### config.mk
export PLATFORM = asap7
export DESIGN_NAME = result_vote_filter
export DESIGN_NICKNAME = d
export VERILOG_FILES = /design/src/rtl/result_vote_filter.sv
export SDC_FILE = /design/constraint.sdc
export NUM_CORES = 1
export LEC_CHECK = 0
export ABC_AREA = 1
export BUFFER_PORTS_ARGS = -buffer_cell BUFx2_ASAP7_75t_R
export CAP_MARGIN = 10
export CORE_MARGIN = 2.5
export CORE_UTILIZATION = 60
export CORNER = BC
export DETAILED_ROUTE_END_ITERATION = 6
export PLACE_DENSITY_LB_ADDON = 0.1
export RECOVER_POWER = 25
export SLEW_MARGIN = 0
export SYNTH_ARGS = -nofsm -noshare
export SYNTH_HDL_FRONTEND = slang
export SYNTH_SLANG_ARGS = --single-unit
### constraint.sdc
# times in ps, capacitances in fF
create_clock -name clk_25 -period 240 [get_ports clk_25]
set_clock_uncertainty 5 [all_clocks]
set_input_delay 60 -clock clk_25 [delete_from_list [all_inputs] [get_ports clk_25]]
set_output_delay 60 -clock clk_25 [all_outputs]
set_load 0.5 [all_outputs]
### src/rtl/result_vote_filter.sv
// -----------------------------------------------------------------------------
// result_vote_filter
//   Decision stage behind the ShuffleNet classifier. It takes one binary
//   result per inference pass, on the cycle the stage counter enters
//   FINAL_STAGE. The last WINDOW results are kept, and a majority vote with
//   hysteresis (ON_TH / OFF_TH) produces a stable detect level. If no pass
//   arrives for TIMEOUT_CYC cycles, all history is flushed.
//
// Optional feature (macro RESULT_VOTE_HOLD_EN):
//   When detect asserts, it stays high for at least HOLD_EVENTS further
//   events before the thresholds are allowed to clear it.
//
// Ports
//   clk_25          in   25 MHz system clock
//   RST_N           in   asynchronous active-low reset
//   i_stage[5:0]    in   inference stage counter from the classifier
//   i_result        in   classifier output bit, valid while stage==FINAL_STAGE
//   i_result_ready  in   classifier ready; an entry with this low is dropped
//   o_detect        out  filtered detection level (high only in DETECTED)
//   o_detect_rise   out  one-cycle pulse on each 0->1 edge of o_detect
//   o_vote_cnt      out  number of 1s in the valid part of the window
//   o_fill_cnt      out  results held in the window, saturating at WINDOW
//   o_state[1:0]    out  0 FILLING, 1 ARMED, 2 DETECTED
// -----------------------------------------------------------------------------
module result_vote_filter #(
  parameter int WINDOW      = 8,
  parameter int CNT_W       = 5,
  parameter int ON_TH       = 6,
  parameter int OFF_TH      = 2,
  parameter int FINAL_STAGE = 38,
  parameter int TIMEOUT_CYC = 25000000,
  parameter int HOLD_EVENTS = 4
) (
  input  logic             clk_25,
  input  logic             RST_N,
  input  logic [5:0]       i_stage,
  input  logic             i_result,
  input  logic             i_result_ready,
  output logic             o_detect,
  output logic             o_detect_rise,
  output logic [CNT_W-1:0] o_vote_cnt,
  output logic [CNT_W-1:0] o_fill_cnt,
  output logic [1:0]       o_state
);

  localparam int TO_W = $clog2(TIMEOUT_CYC + 1);

  typedef enum logic [1:0] {
    S_FILLING  = 2'd0,
    S_ARMED    = 2'd1,
    S_DETECTED = 2'd2
  } state_t;

  logic [WINDOW-1:0] r_win;
  logic [CNT_W-1:0]  r_vote;
  logic [CNT_W-1:0]  r_fill;
  logic [TO_W-1:0]   r_to;
  logic [5:0]        r_stage_prev;
  logic              r_detect_q;
  state_t            r_state;
  state_t            w_state_nxt;

  logic w_event;
  logic w_full;
  logic w_out;
  logic w_flush;
  logic w_hold_active;

  // One event per entry into FINAL_STAGE. If ready is low on the entry
  // cycle, that pass is dropped. It is not retried later in the same stage.
  assign w_event = (i_stage == 6'(FINAL_STAGE)) &&
                   (r_stage_prev != 6'(FINAL_STAGE)) && i_result_ready;

  assign w_full  = (r_fill == CNT_W'(WINDOW));
  // The bit that shifts out only counts once the window is full. Before
  // that, the top bit is still the zero left by reset or a flush.
  assign w_out   = r_win[WINDOW-1] & w_full;
  // The flush happens on the edge where the counter would reach
  // TIMEOUT_CYC. If an event lands on that edge, the event takes priority.
  assign w_flush = (r_to == TO_W'(TIMEOUT_CYC - 1)) && !w_event;

  always_ff @(posedge clk_25 or negedge RST_N) begin
    if (!RST_N) begin
      r_stage_prev <= '0;
      r_win        <= '0;
      r_vote       <= '0;
      r_fill       <= '0;
      r_to         <= '0;
    end else begin
      r_stage_prev <= i_stage;
      if (w_event) begin
        r_win  <= {r_win[WINDOW-2:0], i_result};
        // Incremental update: vote count = popcount of the valid window bits.
        r_vote <= r_vote + CNT_W'(i_result) - CNT_W'(w_out);
        if (!w_full) r_fill <= r_fill + CNT_W'(1);
        r_to   <= '0;
      end else begin
        if (r_to != TO_W'(TIMEOUT_CYC)) r_to <= r_to + TO_W'(1);
        if (w_flush) begin
          r_win  <= '0;
          r_vote <= '0;
          r_fill <= '0;
        end
      end
    end
  end

`ifdef RESULT_VOTE_HOLD_EN
  localparam int HW = $clog2(HOLD_EVENTS + 1);
  logic [HW-1:0] r_hold;

  assign w_hold_active = (r_hold != '0);

  always_ff @(posedge clk_25 or negedge RST_N) begin
    if (!RST_N)
      r_hold <= '0;
    else if (w_flush)
      r_hold <= '0;
    else if (w_state_nxt == S_DETECTED && r_state != S_DETECTED)
      r_hold <= HW'(HOLD_EVENTS);
    else if (w_event && w_hold_active)
      r_hold <= r_hold - HW'(1);
  end
`else
  assign w_hold_active = 1'b0;
`endif

  // FSM state register. It reads the registered counts, so the state lags
  // the window update by one cycle.
  always_ff @(posedge clk_25 or negedge RST_N) begin
    if (!RST_N) r_state <= S_FILLING;
    else        r_state <= w_state_nxt;
  end

  // Next-state logic.
  always_comb begin
    w_state_nxt = r_state;
    if (w_flush) begin
      w_state_nxt = S_FILLING;
    end else begin
      case (r_state)
        S_FILLING:
          if (w_full)
            w_state_nxt = (r_vote >= CNT_W'(ON_TH)) ? S_DETECTED : S_ARMED;
        S_ARMED:
          if (r_vote >= CNT_W'(ON_TH)) w_state_nxt = S_DETECTED;
        S_DETECTED:
          if (r_vote <= CNT_W'(OFF_TH) && !w_hold_active) w_state_nxt = S_ARMED;
        default:
          w_state_nxt = S_FILLING;
      endcase
    end
  end

  // Keep the previous detect level so the rising edge can be found.
  always_ff @(posedge clk_25 or negedge RST_N) begin
    if (!RST_N) r_detect_q <= 1'b0;
    else        r_detect_q <= o_detect;
  end

  // Output logic.
  always_comb begin
    o_detect      = (r_state == S_DETECTED);
    o_detect_rise = o_detect & ~r_detect_q;
    o_state       = r_state;
    o_vote_cnt    = r_vote;
    o_fill_cnt    = r_fill;
  end

endmodule

# --- Yosys cells after proc, flatten, opt, wreduce, memory -nomap -nowiden ---
# Index checks and enable logic that the tools add are counted.
totals:
  reg_bits: 52
  latch_bits: 0
  ram_bits: 0
  mem_bits_ro: 0
  input_bits: 10
  output_inout_bits: 14
  wordCells: 50
  mem_count: 0
op_classes:
  n_addsub: 4
  multipliers: 0
  n_div: 0
  order_cmp: 2
  n_eq_ne: 11
  shifts: 0
  muxes: 14
  bitwise_logic: 3
  reduce_logical: 9
op_table:
  columns: ["operator", "count"]
  rows:
  - ["25-bit 2-to-1 mux", 2]
  - ["25-bit by 1-bit adder with 25-bit output (second input constant)", 1]
  - ["25-bit == test (second input constant)", 1]
  - ["25-bit inequality test (second input constant)", 1]
  - ["5-bit 2-to-1 mux", 4]
  - ["8-bit 2-to-1 mux", 2]
  - ["2-bit 2-to-1 mux", 5]
  - ["6-bit == test (second input constant)", 1]
  - ["3-bit inequality test (second input constant)", 2]
  - ["6-bit inequality test (second input constant)", 1]
  - ["2-bit case mux with 3 select lines", 1]
  - ["5-bit by 1-bit adder with 5-bit output", 1]
  - ["5-bit by 1-bit adder with 5-bit output (second input constant)", 1]
  - ["5-bit by 4-bit == test with 1-bit output (second input constant)", 1]
  - ["5-bit by 3-bit >= comparator with 1-bit output (second input constant)", 1]
  - ["5-bit by 2-bit <= comparator with 1-bit output (second input constant)", 1]
  - ["5-bit by 1-bit subtractor with 5-bit output", 1]
  - ["2-bit nonzero test", 2]
  - ["1-bit logical AND", 3]
  - ["3-bit by 1-bit inequality test with 1-bit output (second input constant)", 1]
  - ["3-bit AND reduction", 1]
  - ["1-bit AND", 2]
  - ["2-bit by 1-bit == test with 1-bit output (second input constant)", 1]
  - ["2-bit == test (second input constant)", 1]
  - ["other kinds (5)", 5]

# --- Depth between registers and ports, before layout ---
# Gate-level depths: netlist (run 1).
logic_depth:
  ltp_word: 7
  depth_mapped: 11
  depth_no_buf: 10

# --- Worst setup path before layout (run 1) ---
# No wires, ideal clock.
synth_path:
  kind: "input port to flip-flop"
  from: "input i_result_ready"
  to: "register r_vote[1], in the netlist o_vote_cnt[1]"
  setup_ps: 15.4
  arrival_time_ps: 189.6
  required_time_ps: 219.6
  setup_slack_ps: 30.0
  path_stages: 8
  n_path_buf: 1
  path_cell_list: "AND3x1 AND4x1 NAND2x2 INVx2 BUFx2 OAI21x1 AO21x1 OAI21x1"
synth_between:
  elab_chain_len: 4
  word_cells_on_any_way: 5
  classes_between: "mux (1); reduce/logical (4)"
synth_rtl:
  columns: ["element", "line", "source"]
  rows:
  - ["start: declaration", "38", "input logic i_result_ready,"]
  - ["1-bit logical AND *", "72", "(r_stage_prev != 6'(FINAL_STAGE)) && i_result_ready;"]
  - ["1-bit zero test", "80", "assign w_flush = (r_to == TO_W'(TIMEOUT_CYC - 1)) && !w_event;"]
  - ["1-bit logical AND", "80", null]
  - ["2-bit nonzero test (no source line)", null, null]
  - ["end signal: assignment", "94", "r_vote <= r_vote + CNT_W'(i_result) - CNT_W'(w_out);"]
  - ["end: declaration", "55", "logic [CNT_W-1:0] r_vote;"]
# Every way passes the cells marked *; elsewhere a longest branch is shown, timed or not.
# A chain may end at the register's enable or synchronous reset.

# --- Worst setup path in the final report (run 1) ---
layout_path:
  from: "register r_to[1]"
  to: "register r_to[19]"
layout_between:
  elab_chain_len: 3
  word_cells_on_any_way: 5
  classes_between: "add/sub (1); eq/ne (1); mux (2); reduce/logical (1)"
layout_rtl:
  columns: ["element", "line", "source"]
  rows:
  - ["start: declaration", "57", "logic [TO_W-1:0] r_to;"]
  - ["start signal: assignment", "98", "if (r_to != TO_W'(TIMEOUT_CYC)) r_to <= r_to + TO_W'(1);"]
  - ["25-bit by 1-bit adder with 25-bit output", "98", null]
  - ["25-bit 2-to-1 mux", "98", null]
  - ["25-bit 2-to-1 mux", "91", "if (w_event) begin"]
# Several ways; a longest one is shown, not always the timed one. The select of a mux whose other input is x is not followed.

==> impl_table.tex, run 1 <==
\begin{tabular}{lr}
\hline
Metric & Value \\
\hline
\multicolumn{2}{l}{\textbf{Synth}} \\
Top-count cell post-synth & DFFASRHQNx1\_ASAP7\_75t\_R \\
Area share of the largest cell type after synthesis & a little under half \\
Top cells by instance count after synthesis & DFFASRHQNx1\_ASAP7\_75t\_R (52), INVx1\_ASAP7\_75t\_R (47), NAND2x1\_ASAP7\_75t\_R (36) \\
Dominant synthesized flop cell & DFFASRHQNx1\_ASAP7\_75t\_R \\
Post-synth design cell area & approximately 43 µm² \\
Count of distinct cell types in the synthesized netlist & 32 \\
Most area-hungry cell type in the Yosys netlist & DFFASRHQNx1\_ASAP7\_75t\_R \\
Biggest area contributors in the synthesized netlist & DFFASRHQNx1\_ASAP7\_75t\_R (46\%), NAND2x1\_ASAP7\_75t\_R (7.3\%), AND3x1\_ASAP7\_75t\_R (5.3\%), INVx1\_ASAP7\_75t\_R (4.8\%), OAI22x1\_ASAP7\_75t\_R (4.4\%) \\
Async set-or-reset flop fraction in the synthesized netlist & 100\% \\
Synthesis warning total & 1 \\
Sequential cell area fraction in the yosys report & between 40\% and 50\% \\
Synth Register Bits & 52 \\
Cell count after synthesis & between 300 and 400 \\
Average cell area after synthesis & around 0.14 µm² \\
\multicolumn{2}{l}{\textbf{Place}} \\
Number of cells in the design after placement & about 430 \\
Detailed Place HPWL & between 500 and 600 µm \\
Setup Slack @ Placement & about 12 ps \\
IO Port Bufs & 23 \\
Placer's final routability congestion estimate & between 0.5 and 0.6 \\
\multicolumn{2}{l}{\textbf{CTS}} \\
Inserted Clock Buffers & 5 \\
\# H-tree levels & 2 \\
CTS max path bufs & 2 \\
Cts repair resizes & 0 \\
Sinks on Clock Net & 52 \\
Hold buffers post-CTS & 0 \\
Latest clock arrival within the worst-skew pair & roughly 43 ps \\
TritonCTS clock tree & built \\
Clock Tree Root & BUFx2\_ASAP7\_75t\_R \\
Clock-pin slew of the registers on the worst-case setup and hold paths & around 36 ps \\
\multicolumn{2}{l}{\textbf{Detailed routing}} \\
Total via count after detailed routing & between 2,000 and 3,000 \\
Antenna violation net count after detailed routing & 0 \\
Drt pass-1 iters & 3 \\
Detailed-routed wire length on M4 & approximately 45 µm \\
Sum of routed wire segments on M2 & roughly 280 µm \\
Total wirelength of the detailed-routed design & between 700 and 800 µm \\
Detailed-route wire length per cell & between 1.5 and 2 µm \\
Top layer used by detailed routing & M5 \\
Drt first-iter violations & 34 \\
Ratio of routed vias to standard cells & roughly 6.3 \\
DRC violation count after routing & 0 \\
M3 Wirelength & approximately 370 µm \\
\multicolumn{2}{l}{\textbf{STA}} \\
Share of the clock period used by the worst path after layout & between 90\% and 100\% \\
Slack of the critical path & roughly 6.9 ps \\
Fmax & between 4 and 5 GHz \\
Slew at the pin closest to its max-slew limit & 97.2 ps \\
\# setup viols final & 0 \\
Final hold viol count & 0 \\
Max-Slew Margin vs Limit & roughly 70\% \\
Total Negative Setup Slacks & 0 ps \\
Time the worst path needs with I/O delays and setup & about 230 ps \\
RSZ-0062 raised after global routing & no \\
Number of slew-limit violations in the final report & 0 \\
\multicolumn{2}{l}{\textbf{Setup path}} \\
Launch point of the critical path & r\_to[1] \\
Critical Path, Cell by Cell & NOR2x2 > AND2x4 > AND4x1 > NAND2x2 > NOR2x2 > NAND2x1 > OA21x2 > NOR2x2 \\
Source of the worst register-to-register timing path & r\_to[1] \\
Crit-path max cell delay & 58 ps \\
Data required time of the worst path & around 270 ps \\
CP Class & reg -> reg \\
Critical path launch point type & flip-flop \\
Critical path fanouts, max & 6 \\
Kind of end point of the critical path & flip-flop \\
Max stage delay cell, worst path & DFFASRHQNx1\_ASAP7\_75t\_R \\
Arrival @ worst endpoint & 259 ps \\
Flop2flop setup slack & between 6 and 7 ps \\
Most frequent cell on the critical path & NOR2x2\_ASAP7\_75t\_R \\
\multicolumn{2}{l}{\textbf{Run}} \\
Max\_cap viols & 0 \\
\multicolumn{2}{l}{\textbf{Cells and area}} \\
Final net count & 389 \\
Diode count & 0 \\
Share of cells above drive strength 1 & 21.3\% \\
Number of filler cells placed in the layout & approximately 380 \\
Area growth from synthesis to final layout & 14.1\% \\
Final std cells w/o fill & 440 \\
Core Util, Final & $\sim$72\% \\
\multicolumn{2}{l}{\textbf{Die}} \\
Count of boundary I/O pins & 24 \\
Die boundary width & around 13 µm \\
Die boundary height & roughly 13 µm \\
Die ar. & 181 µm² \\
Initial Util & 63.3\% \\
\# rows & 30 \\
Core area & roughly 68 µm² \\
\multicolumn{2}{l}{\textbf{Worst hold path}} \\
Worst hold path type & in -> reg \\
Hold path start & i\_stage[3] \\
\multicolumn{2}{l}{\textbf{Power}} \\
Leakage & 24.1 nW \\
Pwr dens & 19,200 mW/mm² \\
Worst supply voltage drop on vdd & 5.42 mV \\
\multicolumn{2}{l}{\textbf{Outcome}} \\
Status & complete, no violations \\
\multicolumn{2}{l}{\textbf{GRT}} \\
Pin count of the biggest net entering global routing & 30 \\
Global-route wire length before repair & between 1 and 1.5 mm \\
Total gr overflow & 0 \\
Via count of the first global-routing pass & roughly 2,600 \\
Total GRT Usage & slightly below 5\% \\
\hline
\end{tabular}
sequential cells by signal, indices dropped and copies added (netlist names):
register / count
o_vote_cnt: 5
o_fill_cnt: 5
o_state: 2
r_to: 25
r_win: 8
r_detect_q: 1
r_stage_prev: 6
per-layer routing:
| metal | up-vias | track usage (%) |
|---|---|---|
| M7 | - | 0 |
| M6 | 0 | 0 |
| M5 | 0 | 1.72 |
| M4 | 16 | 1.12 |
| M3 | 112 | 10.0 |
| M2 | 1550 | 10.8 |
| M1 | 1074 | - |
timing repair:
action,4_1_cts,5_1_grt
hold endpoints to repair,0,0
setup endpoints to repair,0,2
setup buffers,0,1
worst paths after layout:
check	to	cells past startpoint
min reg2reg	r_win[1]	1
max in group asynchronous	r_to[18]	2
min	r_stage_prev[3]	1
min in group asynchronous	r_to[8]	1
max reg2reg	r_to[19]	8
max	r_to[19]	8
cell families after synthesis:
| logic type | after synthesis | share of synthesized area [%] |
|---|---|---|
| simple gates | 117 | 26.8 |
| buf+inv | 62 | 7.95 |
| compound gates | 61 | 16.2 |
| flops | 52 | 46.0 |
| xor+xnor | 8 | 2.99 |
| other cells | 1 | 0.102 |
power by group:
| group | internal, W | total [W] | switching, W |
|---|---|---|---|
| clock | 0.0000627 | 0.000171 | 0.000109 |
| combinational | 0.000177 | 0.000358 | 0.000181 |
| sequential | 0.000345 | 0.000411 | 0.0000657 |
cell usage in the layout (no fill, tap or decap), types with 2 or more instances in the layout:
master / synthesis / routed
OA211x2_ASAP7_75t_R: 2 / 2
DFFASRHQNx1_ASAP7_75t_R: 52 / 52
AND2x2_ASAP7_75t_R: 9 / 9
NAND3x1_ASAP7_75t_R: 3 / 3
BUFx2_ASAP7_75t_R: 4 / 28
INVx2_ASAP7_75t_R: 5 / 5
AND2x4_ASAP7_75t_R: 2 / 2
OAI21x1_ASAP7_75t_R: 12 / 12
OAI22x1_ASAP7_75t_R: 13 / 13
AOI21x1_ASAP7_75t_R: 11 / 11
AND3x1_ASAP7_75t_R: 26 / 26
BUFx3_ASAP7_75t_R: 0 / 4
AO21x1_ASAP7_75t_R: 15 / 15
XOR2x2_ASAP7_75t_R: 8 / 8
INVx3_ASAP7_75t_R: 1 / 2
NAND2x1_ASAP7_75t_R: 36 / 36
NAND2x2_ASAP7_75t_R: 2 / 2
AND5x1_ASAP7_75t_R: 2 / 2
TIEHIx1_ASAP7_75t_R: 1 / 52
AND4x1_ASAP7_75t_R: 6 / 6
BUFx6f_ASAP7_75t_R: 4 / 2
INVx1_ASAP7_75t_R: 47 / 47
OA21x2_ASAP7_75t_R: 8 / 8
NOR2x1_ASAP7_75t_R: 20 / 20
NOR2x2_ASAP7_75t_R: 4 / 4
cell type report:
| type | instances | area (µm²) | share of cell area [%] |
|---|---|---|---|
| clock inverter | 2 | 0.160 | 0.328 |
| tap | 60 | 1.75 | 3.57 |
| inverter | 53 | 2.42 | 4.94 |
| tie | 52 | 2.27 | 4.65 |
| clock buffer | 6 | 0.598 | 1.22 |
| timing repair buffer | 29 | 2.32 | 4.73 |
| multi-input combinational | 186 | 19.7 | 40.3 |
| sequential | 52 | 19.7 | 40.3 |
per-stage QoR:
step / hold WS, ps / instance area [µm²] / power, W
3_5_place_dp: 35.4 / 48.1 / 0.000777
5_1_grt: 3.59 / 49.0 / 0.000974
4_1_cts: 6.77 / 48.9 / 0.000942
3_3_place_gp: 34.4 / 48.1 / 0.000771
6_report: 7.14 / 49.0 / 0.000940
2_1_floorplan: 33.1 / 45.1 / 0.000717
worst max-delay path, delay by kind of cell (launching register included):
kind	cells	cell delay, ps
flip-flops	1	58
AND/OR/NAND/NOR	7	133
AO/OA/AOI/OAI	1	22
Power figures use the tool's default switching activity.
==> run 2, diff against run 1 <==
- RECOVER_POWER: 25 -> 50
==> impl_table.tex, run 2 (synthesized netlist as in run 1, its figures left out) <==
\begin{tabular}{lr}
\hline
Metric & Value \\
\hline
\multicolumn{2}{l}{\textbf{Outcome}} \\
Status & complete, no violations \\
\multicolumn{2}{l}{\textbf{STA}} \\
Slack of the critical path & 7.09 ps (+0.181 ps) \\
Fmax & 4.29 GHz (about the same) \\
Time the worst path needs with I/O delays and setup & 233 ps (-0.181 ps) \\
RSZ-0062 raised after global routing & no \\
Final hold viol count & 0 (unchanged) \\
Max-Slew Margin vs Limit & 70.4\% (+0.79 points) \\
Number of slew-limit violations in the final report & 0 (unchanged) \\
Worst hold margin & 7.14 ps (+0.00355 ps) \\
Total Negative Setup Slacks & 0 ps (unchanged) \\
\# setup viols final & 0 (unchanged) \\
Share of the clock period used by the worst path after layout & 97.0\% (about the same) \\
Slew at the pin closest to its max-slew limit & 94.7 ps (-2.54 ps) \\
\multicolumn{2}{l}{\textbf{Die}} \\
Die ar. & 181 µm² (unchanged) \\
Core area & 67.8 µm² (unchanged) \\
Die boundary width & 13.5 µm (unchanged) \\
Die boundary height & 13.5 µm (unchanged) \\
Count of boundary I/O pins & 24 (unchanged) \\
Initial Util & 63.3\% (unchanged) \\
\# rows & 30 (unchanged) \\
\multicolumn{2}{l}{\textbf{Cells and area}} \\
Diode count & 0 (unchanged) \\
Share of cells above drive strength 1 & 21.3\% (unchanged) \\
Largest registers & r\_to: 25 flops, r\_win: 8 flops, r\_stage\_prev: 6 flops \\
Final std cells w/o fill & 440 (unchanged) \\
Highest-count cells in the layout ignoring fill and taps & DFFASRHQNx1\_ASAP7\_75t\_R (52), TIEHIx1\_ASAP7\_75t\_R (52), INVx1\_ASAP7\_75t\_R (47) \\
Final net count & 389 (unchanged) \\
Area growth from synthesis to final layout & 14.0\% \\
Largest Register & r\_to \\
Number of filler cells placed in the layout & 376 (+0.27\%) \\
Max reg flops & 25 (unchanged) \\
\multicolumn{2}{l}{\textbf{Power}} \\
Power share of the clock group & 18.2\% (about the same) \\
Switching power share of the total & 37.8\% (about the same) \\
Fraction of power consumed by combinational cells & 38.1\% (about the same) \\
Leakage & 24.0 nW (-0.36\%) \\
Flop pwr share & 43.7\% (about the same) \\
Switching power total & 0.000356 W (about the same) \\
Pwr dens & 19,200 mW/mm² (+0.10\%) \\
Worst supply voltage drop on vdd & 5.42 mV (about the same) \\
Internal power & 0.000584 W (about the same) \\
Design Power & 0.000940 W (about the same) \\
\multicolumn{2}{l}{\textbf{Detailed routing}} \\
Total wirelength of the detailed-routed design & 719 µm (+0.14\%) \\
Antenna violation net count after detailed routing & 0 (unchanged) \\
Drt first-iter violations & 46 (+35\%) \\
DRC violation count after routing & 0 (unchanged) \\
Drt pass-1 iters & 3 (unchanged) \\
Detailed-route wire length per cell & 1.63 µm (+0.14\%) \\
Ratio of routed vias to standard cells & 6.27 (+0.29\%) \\
Total via count after detailed routing & 2,760 (+0.29\%) \\
\multicolumn{2}{l}{\textbf{CTS}} \\
Latest clock arrival within the worst-skew pair & 43 ps (about the same) \\
Setup fix buffers added after clock tree synthesis & 0 (unchanged) \\
Sinks on Clock Net & 52 (unchanged) \\
TritonCTS clock tree & built \\
Clock-pin slew of the registers on the worst-case setup and hold paths & 36 ps (about the same) \\
CTS max path bufs & 2 (unchanged) \\
Inserted Clock Buffers & 5 (unchanged) \\
Cts repair resizes & 0 (unchanged) \\
Hold buffers post-CTS & 0 (unchanged) \\
\# H-tree levels & 2 (unchanged) \\
Clock Tree Root & BUFx2\_ASAP7\_75t\_R \\
\multicolumn{2}{l}{\textbf{Setup path}} \\
Most frequent cell on the critical path & NOR2x2\_ASAP7\_75t\_R \\
Crit-path max cell delay & 58 ps (about the same) \\
CP Class & reg -> reg \\
Max stage delay cell, worst path & DFFASRHQNx1\_ASAP7\_75t\_R \\
Launch point of the critical path & r\_to[1] \\
Critical path launch point type & flip-flop \\
Kind of end point of the critical path & flip-flop \\
Arrival @ worst endpoint & 259 ps (about the same) \\
Source of the worst register-to-register timing path & r\_to[1] \\
Critical path fanouts, max & 6 (unchanged) \\
Critical Path, Cell by Cell & NOR2x2 > AND2x4 > AND4x1 > NAND2x2 > NOR2x2 > NAND2x1 > OA21x2 > NOR2x2 \\
Data required time of the worst path & 266 ps (about the same) \\
\multicolumn{2}{l}{\textbf{GRT}} \\
Global-route wire length before repair & 1.19 mm (unchanged) \\
Total gr overflow & 0 (unchanged) \\
Via count of the first global-routing pass & 2,610 (unchanged) \\
M4 capacity usage during global routing & 1.12\% (unchanged) \\
Layer with the highest usage after global routing & M2 \\
Total GRT Usage & 4.90\% (unchanged) \\
Fraction of M3 tracks used by global routing & 10.0\% (unchanged) \\
Pin count of the biggest net entering global routing & 30 (unchanged) \\
M2 usage in global routing & 10.8\% (unchanged) \\
\multicolumn{2}{l}{\textbf{Place}} \\
IO Port Bufs & 23 (unchanged) \\
Setup Slack @ Placement & 12.3 ps (unchanged) \\
Number of cells in the design after placement & 431 (unchanged) \\
Placer's final routability congestion estimate & 0.558 (unchanged) \\
Detailed Place HPWL & 571 µm (unchanged) \\
\multicolumn{2}{l}{\textbf{Worst hold path}} \\
Worst hold path type & in -> reg \\
Hold path start & i\_stage[3] \\
\multicolumn{2}{l}{\textbf{Run}} \\
Max\_cap viols & 0 (unchanged) \\
\hline
\end{tabular}
[run 2: cell count changes in the layout (fill, tap and decap cells not counted)]
cell	previous run	this run
BUFx2_ASAP7_75t_R	28	29
BUFx6f_ASAP7_75t_R	2	1
[run 2: area by class of cell]
class / instances / area, µm² / area share [%]
repair buffers: 29 / 2.25 / 4.59
multi-input cells: 186 / 19.7 / 40.4
tie cells: 52 / 2.27 / 4.65
inverters: 53 / 2.42 / 4.95
clock inverters: 2 / 0.160 / 0.328
clock buffers: 6 / 0.598 / 1.22
well taps: 60 / 1.75 / 3.58
flip-flops and latches: 52 / 19.7 / 40.3
[run 2: path summary, 6_finish.rpt]
| path | to | slack, ps | cells after the start |
|---|---|---|---|
| setup / recovery | r_to[19] | 7 | 8 |
| hold / removal | r_stage_prev[3] | 7 | 1 |
| setup reg to reg | r_to[19] | 7 | 8 |
| hold reg to reg | r_win[1] | 31 | 1 |
| max in group asynchronous | r_to[18] | 128 | 2 |
| min in group asynchronous | r_to[8] | 21 | 1 |
[run 2: worst max-delay path: cells and delay by family (launching register included)]
family,cells,cell delay (ps)
compound gates,1,22
simple gates,7,133
flops,1,58
[run 2: power groups by stage]
stage	sequential, W	combinational [W]	clock (W)
4_1_cts	0.000411	0.000359	0.000172
3_5_place_dp	0.000419	0.000358	0
2_1_floorplan	0.000404	0.000313	0
5_1_grt	0.000415	0.000377	0.000181
3_3_place_gp	0.000418	0.000353	0
6_report	0.000411	0.000358	0.000172
[run 2: per-layer routing]
layer  wire length (µm)  part of all wire [%]
M2                  277                    39
M3                  366                    51
M4                   46                   6.4
M5                   29                   4.0
M6                    0                     0
M7                    0                     0
[run 2: metrics by stage]
step                      area (µm²)  util [%]
after floorplan                 45.1         -
after global placement          48.1      71.0
after detailed placement        48.1      71.0
after CTS                       48.9      72.1
after global routing            48.9      72.1
final                           48.9      72.1
==> run 3, diff against run 2 <==
- clock period: 240 -> 225 ps (I/O delays scaled with it)
==> impl_table.tex, run 3 (synthesized netlist as in run 1, its figures left out) <==
\begin{tabular}{lr}
\hline
Metric & Value \\
\hline
\multicolumn{2}{l}{\textbf{Die}} \\
\# rows & 30 (unchanged) \\
Die boundary height & 13.5 µm (unchanged) \\
Initial Util & 63.3\% (unchanged) \\
Count of boundary I/O pins & 24 (unchanged) \\
Die ar. & 181 µm² (unchanged) \\
Core area & 67.8 µm² (unchanged) \\
Die boundary width & 13.5 µm (unchanged) \\
\multicolumn{2}{l}{\textbf{GRT}} \\
Global-route wire length before repair & 1.21 mm (+1.2\%) \\
Via count of the first global-routing pass & 2,683 (+2.8\%) \\
Total gr overflow & 0 (unchanged) \\
Pin count of the biggest net entering global routing & 24 (-20\%) \\
Total GRT Usage & 5.00\% (+0.10 points) \\
\multicolumn{2}{l}{\textbf{Detailed routing}} \\
Drt first-iter violations & 57 (+24\%) \\
Sum of routed wire segments on M2 & 276 µm (-0.36\%) \\
Total via count after detailed routing & 2,739 (-0.76\%) \\
Ratio of routed vias to standard cells & 6.11 (-2.5\%) \\
Detailed-routed wire length on M4 & 54 µm (+17\%) \\
Total wirelength of the detailed-routed design & 714 µm (-0.70\%) \\
Drt pass-1 iters & 4 (+1) \\
DRC violation count after routing & 0 (unchanged) \\
Detailed-route wire length per cell & 1.59 µm (-2.5\%) \\
Antenna violation net count after detailed routing & 0 (unchanged) \\
M3 Wirelength & 352 µm (-3.8\%) \\
\multicolumn{2}{l}{\textbf{Setup path}} \\
Crit-path max cell delay & 58 ps (about the same) \\
Path length in cells of the critical path & 8 (unchanged) \\
Data required time of the worst path & 250 ps (-16 ps) \\
Max stage delay cell, worst path & DFFASRHQNx1\_ASAP7\_75t\_R \\
Kind of end point of the critical path & flip-flop \\
Critical path launch point type & flip-flop \\
Most frequent cell on the critical path & NOR2x2\_ASAP7\_75t\_R \\
Arrival @ worst endpoint & 239 ps (-20 ps) \\
Number of cells on the worst reg-to-reg path & 8 (unchanged) \\
Critical Path, Cell by Cell & NOR2x2 > AND2x4 > AND4x2 > NAND2x2 > NOR2x2 > NAND2x1 > OA21x2 > NOR2x2 \\
CP Class & reg -> reg \\
Family with the most delay on the worst path & simple AND/OR/NAND/NOR gates \\
End of the worst register-to-register path & r\_to[19] \\
Source of the worst register-to-register timing path & r\_to[1] \\
Flop2flop setup slack & 10 ps (+3 ps) \\
Critical path fanouts, max & 6 (unchanged) \\
Critical path buffer and inverter count & 0 (unchanged) \\
\multicolumn{2}{l}{\textbf{Worst hold path}} \\
Worst hold path type & in -> reg \\
Hold path start & i\_stage[0] \\
Hold path endpoint & r\_stage\_prev[0] \\
Hold Crit Depth & 1 (unchanged) \\
\multicolumn{2}{l}{\textbf{Place}} \\
Placer's final routability congestion estimate & 0.549 (-1.6\%) \\
Total cell area at the placement stage & 48.8 µm² (+1.3\%) \\
Detailed Place HPWL & 572 µm (+0.14\%) \\
IO Port Bufs & 23 (unchanged) \\
\multicolumn{2}{l}{\textbf{Cells and area}} \\
Share of cells above drive strength 1 & 23.2\% (+1.9 points) \\
Final net count & 398 (+2.3\%) \\
Largest Register & r\_to \\
Diode count & 0 (unchanged) \\
Number of filler cells placed in the layout & 388 (+3.2\%) \\
Multi-input gate area in the final layout & 19.7 µm² (about the same) \\
Area growth from synthesis to final layout & 15.6\% \\
Highest-count cells in the layout ignoring fill and taps & DFFASRHQNx1\_ASAP7\_75t\_R (52), TIEHIx1\_ASAP7\_75t\_R (52), INVx1\_ASAP7\_75t\_R (47) \\
Largest registers & r\_to: 25 flops, r\_win: 8 flops, r\_stage\_prev: 6 flops \\
Max reg flops & 25 (unchanged) \\
Register area & 19.7 µm² (unchanged) \\
Area of all placed cells without fillers & 49.6 µm² (+1.4\%) \\
\multicolumn{2}{l}{\textbf{CTS}} \\
Clock Tree Root & BUFx2\_ASAP7\_75t\_R \\
CTS max path bufs & 2 (unchanged) \\
Hold buffers post-CTS & 0 (unchanged) \\
TritonCTS clock tree & built \\
Clock-pin slew of the registers on the worst-case setup and hold paths & 32 ps (-3 ps) \\
Inserted Clock Buffers & 5 (unchanged) \\
Latest clock arrival within the worst-skew pair & 42 ps (-2 ps) \\
\# H-tree levels & 2 (unchanged) \\
Sinks on Clock Net & 52 (unchanged) \\
\multicolumn{2}{l}{\textbf{Power}} \\
Pwr dens & 20,400 mW/mm² (+5.9\%) \\
Worst supply voltage drop on vdd & 5.10 mV (-5.9\%) \\
Leakage & 24.6 nW (+2.6\%) \\
\multicolumn{2}{l}{\textbf{STA}} \\
Worst hold margin & 5.37 ps (-1.77 ps) \\
RSZ-0062 raised after global routing & no \\
Fmax & 4.66 GHz (+8.4\%) \\
Final hold viol count & 0 (unchanged) \\
\# setup viols final & 0 (unchanged) \\
Time the worst path needs with I/O delays and setup & 215 ps (-18.1 ps) \\
Slew at the pin closest to its max-slew limit & 78.5 ps (-16.2 ps) \\
Max-Slew Margin vs Limit & 75.5\% (+5.1 points) \\
Share of the clock period used by the worst path after layout & 95.5\% (-1.6 points) \\
Total Negative Setup Slacks & 0 ps (unchanged) \\
Number of slew-limit violations in the final report & 0 (unchanged) \\
\multicolumn{2}{l}{\textbf{Run}} \\
Max\_cap viols & 0 (unchanged) \\
\multicolumn{2}{l}{\textbf{Outcome}} \\
Status & complete, no violations \\
\hline
\end{tabular}
## run 3: where the power goes
group / switching (W) / internal (W) / total [W]
Sequential: 0.0000631 / 0.000368 / 0.000431
Clock: 0.000104 / 0.0000663 / 0.000170
Combinational: 0.000203 / 0.000205 / 0.000408
## run 3: per-layer routing
layer	share of wire, %	global-route usage [%]
M2	39	11.4
M6	0	0
M7	0	0
M3	49	10.0
M4	7.6	1.14
M5	4.2	1.70
## run 3: worst max-delay path by stage
stage                         startpoint       endpoint  slack, ps
after floorplan           i_result_ready  o_vote_cnt[1]         19
after global placement           r_to[1]       r_to[19]          9
after detailed placement         r_to[1]       r_to[19]          6
after CTS                        r_to[1]       r_to[19]        0.3
after global routing             r_to[1]       r_to[19]          2
final                            r_to[1]       r_to[19]         10
## run 3: cell type report
class / instances / share of cell area, %
multi-input cells: 186 / 39.8
flip-flops and latches: 52 / 39.8
repair buffers: 38 / 6.09
inverters: 53 / 4.88
tie cells: 52 / 4.59
well taps: 60 / 3.53
clock buffers: 7 / 1.35
## run 3: worst register-to-register path: stages (launching register included)
cell,delay (ps)
DFFASRHQNx1_ASAP7_75t_R,58
NOR2x2_ASAP7_75t_R,13
AND2x4_ASAP7_75t_R,17
AND4x2_ASAP7_75t_R,39
NAND2x2_ASAP7_75t_R,18
NOR2x2_ASAP7_75t_R,12
NAND2x1_ASAP7_75t_R,13
OA21x2_ASAP7_75t_R,22
NOR2x2_ASAP7_75t_R,7
## run 3: through the flow
step                std cells  worst slack (ps)  utilization [%]  total power [W]
floorplan                 352              18.7                -         0.000765
global placement          439              8.55             71.9         0.000839
detailed placement        439              6.24             71.9         0.000845
CTS                       446             0.328             72.9          0.00101
global route              448              2.09             73.1          0.00105
finish                    448              10.2             73.1          0.00101
## run 3: timing repair
action | CTS | global route
endpoints found under the setup margin | 0 | 7
setup buffers | 0 | 2
resized for setup | 0 | 1
